`src/rtl/npu_chk_pkg.sv`:
```
// Shared types and default sizes for the NPU lockstep output checker.
//   chk_state_t : run state of the checker (IDLE, RUN, DONE)
//   CHK_DW      : default vector width, EW*DOTW of the NPU build
//   CHK_NCH     : default number of NPU output channels checked together
//   CHK_CNTW    : default width of every counter and count input
package npu_chk_pkg;

  typedef enum logic [1:0] {
    ST_IDLE = 2'd0,
    ST_RUN  = 2'd1,
    ST_DONE = 2'd2
  } chk_state_t;

  // Mirror the npu.vh defaults so the checker drops in without overrides.
  localparam int CHK_DW   = 320;
  localparam int CHK_NCH  = 2;
  localparam int CHK_CNTW = 32;

endpackage

```
`src/rtl/npu_chk_cmp.sv`:
```
// Masked NCH-wide equality compare of NPU output vectors against one golden
// vector. A channel is flagged bad only when it is enabled and differs.
// Ports:
//   out_data  : NCH packed vectors, channel c at [c*DW +: DW]
//   gold_data : golden vector shared by all channels
//   mask      : enabled channels
//   bad       : per-channel mismatch flags
module npu_chk_cmp
  import npu_chk_pkg::*;
#(
  parameter int DW  = CHK_DW,
  parameter int NCH = CHK_NCH
) (
  input  logic [NCH*DW-1:0] out_data,
  input  logic [DW-1:0]     gold_data,
  input  logic [NCH-1:0]    mask,
  output logic [NCH-1:0]    bad
);

  always_comb begin
    bad = '0;
    for (int c = 0; c < NCH; c++) begin
      bad[c] = mask[c] & (out_data[c*DW +: DW] != gold_data);
    end
  end

endmodule

```
`config.mk`:
```
export PLATFORM = asap7
export DESIGN_NAME = npu_chk_cmp
export DESIGN_NICKNAME = d
export VERILOG_FILES = /design/src/rtl/npu_chk_pkg.sv /design/src/rtl/npu_chk_cmp.sv
export SDC_FILE = /design/constraint.sdc
export NUM_CORES = 1
export LEC_CHECK = 0
export BUFFER_PORTS_ARGS = -buffer_cell BUFx2_ASAP7_75t_R
export CAP_MARGIN = 20
export CORE_AREA = 1 1 31.8 32
export CORNER = WC
export DETAILED_ROUTE_END_ITERATION = 8
export DIE_AREA = 0 0 32.8 33
export PLACE_DENSITY = 0.46
export SYNTH_ARGS = -nofsm -noshare
export SYNTH_HDL_FRONTEND = slang
export SYNTH_SLANG_ARGS = --single-unit
```
`constraint.sdc`:
```
# times in ps, capacitances in fF
create_clock -name vclk -period 640
set_input_delay 128 -clock vclk [all_inputs]
set_output_delay 128 -clock vclk [all_outputs]
set_load 1 [all_outputs]
```
==> results.toml <==
[outcome]
status = "complete, but fails checks"
failed_checks = "setup timing"

[floorplanning]
initial_utilization_pct = 13.1
die_w_um = 32.8
dieArea_um2 = 1080
rows = 114
die_h_um = 33
top_level_ports = 964
core_region_area_um2 = 946

[power_and_ir_drop]
power_switching_uw = 108
post-layout-total-power_uw = 305
power_leakage_uw = 2.36
internal_power_uw = 194
ir_drop_v = 0.000380
power_per_cell_area_nw_per_um2 = 1390
power.switching_fraction_pct = 35.6
clock_power_share_pct = 0
comb_power_share_pct = 100.0
seq_power_share_pct = 0

[synthesis]
post_synth.cell_area_avg_um2 = 0.146
largest_area_contributor_in_the_netlist = "XOR2x2_ASAP7_75t_R"
post-synth-top-area-fraction_pct = 80.9
synthesis.area_um2 = 124
syn-num-nets = 1807
netlist-cell-type-count = 11
netlist_top_cells_area = "XOR2x2_ASAP7_75t_R (81%), OR4x1_ASAP7_75t_R (9.1%), OR5x1_ASAP7_75t_R (7.1%), OAI22x1_ASAP7_75t_R (0.83%), AO221x1_ASAP7_75t_R (0.59%)"
post_synth_inst_count = 845
synth.yosys.seq_area_share_pct = 0
synthesis.yosys.warnings = 1

[sta]
fin_ws_ps = -145
slew_headroom_pct = 72.6
worst_hold_slack_ps = 321
final_max_slew_viol_count = 0
worstMarginPinSlew_ps = 87.7
final.min_clock_period_ps = 785
hold_viol = 0
setup_viol = 2
setup_total_negative_slack_ps = -281
rsz0062_at_grt = "yes"
max_freq_ghz = 1.27
layout_worst_path_cycle_share_pct = 123

[grt]
groute.usage.overall_pct = 12.3
grt_first_pass_wirelength_mm = 14.1
grt_overflow_total = 0
first_global_vias = 14700
grt_max_degree = 4

[layout]
clkbuf_count = 0
syn_to_final_growth_pct = 77.3
postLayoutCellArea_um2 = 219
diodes = 0
drive_gt1_share_pct = 89.1
mostFrequentLayoutCell = "BUFx2_ASAP7_75t_R"
final_cell_mix = "BUFx2_ASAP7_75t_R (1117), XOR2x2_ASAP7_75t_R (623), OR4x1_ASAP7_75t_R (109)"
net_count_reported_at_finish = 2969
design.seq.count = 0
seqCellArea_um2 = 0

[detailed_routing]
post_route_wl_mm = 11.7
drt_pass1_iterations = 4
drt-vias-per-instance = 6.61
num_vias = 15100
route.detailed.wl_per_inst_um = 5.10
drtIter0Drc = 108
route.detailed.drc = 0
drt.antenna.violating_nets = 0

[worst_setup_path]
worstPathRequired_ps = 512
endpoint = "bad[1]"
worstSetupEndpointType = "output pin"
timing.critical_path.arrival_ps = 657
path_max_fanout = 2
start_kind = "primary input"
cp-startpoint = "gold_data[231]"
timing_worst_setup_path_type = "primary input to output pin"

[clock_tree]
ctsHoldBuffers = 0

[min_path]
worstHoldStart = "mask[1]"
hp-class = "primary input to output pin"

[run]
cap_violations = 0

[placed_design]
worst_slack_placed_ps = -187
hpwl_mm = 11.4
place_area_um2 = 217
port-buffer-count = 964
gpl.final_weighted_congestion = 0.665
## per-layer routing
metal  global-route usage (%)  routed length (µm)
M2                       26.1                4460
M7                          0                   2
M4                       5.98                1280
M3                       22.3                4750
M5                       6.43                1170
M6                      0.148                  15
## synthesized netlist by cell type
cell type / n
AND2x4_ASAP7_75t_R: 2
AO21x1_ASAP7_75t_R: 2
AO221x1_ASAP7_75t_R: 5
AO22x1_ASAP7_75t_R: 2
INVx1_ASAP7_75t_R: 16
OAI22x1_ASAP7_75t_R: 7
OR3x1_ASAP7_75t_R: 1
OR4x1_ASAP7_75t_R: 110
OR5x1_ASAP7_75t_R: 75
XOR2x1_ASAP7_75t_R: 2
XOR2x2_ASAP7_75t_R: 623
## per-stage QoR
| step | util [%] | cells |
|---|---|---|
| 3_5_place_dp | 22.9 | 2290 |
| 2_1_floorplan | - | 845 |
| 3_3_place_gp | 22.9 | 2290 |
| 6_report | 23.2 | 2291 |
| 5_1_grt | 23.2 | 2291 |
| 4_1_cts | 23.1 | 2291 |
## area by class of cell
class	instances	area, µm²
repair buffers	1160	87.1
inverters	16	0.700
well taps	286	8.34
multi-input cells	829	123
fillers	4402	727
## timing repair
action,CTS,global route
endpoints found under the setup margin,2,2
setup buffers,1,0
pin swaps,43,12
gates resized for setup,57,5
## critical path: stages
cell	delay [ps]
BUFx2_ASAP7_75t_R	26
XOR2x2_ASAP7_75t_R	40
OR4x1_ASAP7_75t_R	79
OR5x1_ASAP7_75t_R	75
OR4x1_ASAP7_75t_R	74
OR4x1_ASAP7_75t_R	80
OR5x1_ASAP7_75t_R	86
AND2x4_ASAP7_75t_R	39
BUFx6f_ASAP7_75t_R	24
## cells by family after synthesis
family	synth area share, %
and+or+nand+nor	16.5
buffers and inverters	0.567
xor gates and xnor gates	81.2
AOI/OAI and AO/OA	1.77
## worst min path at each step
| stage | slack (ps) | cells after the start | end |
|---|---|---|---|
| 2_1_floorplan | 278 | 1 | bad[0] |
| 5_1_grt | 323 | 3 | bad[1] |
| 4_1_cts | 321 | 3 | bad[1] |
| 6_report | 321 | 3 | bad[1] |
| 3_5_place_dp | 327 | 3 | bad[1] |
| 3_3_place_gp | 327 | 3 | bad[1] |
## power by group through the flow
stage                     logic, µW  registers [µW]  clock network (µW)
after CTS                       307               0                   0
after global placement          303               0                   0
after floorplan                 142               0                   0
after global routing            317               0                   0
final                           305               0                   0
after detailed placement        303               0                   0
No activity file was read; power rests on OpenSTA's default activity.
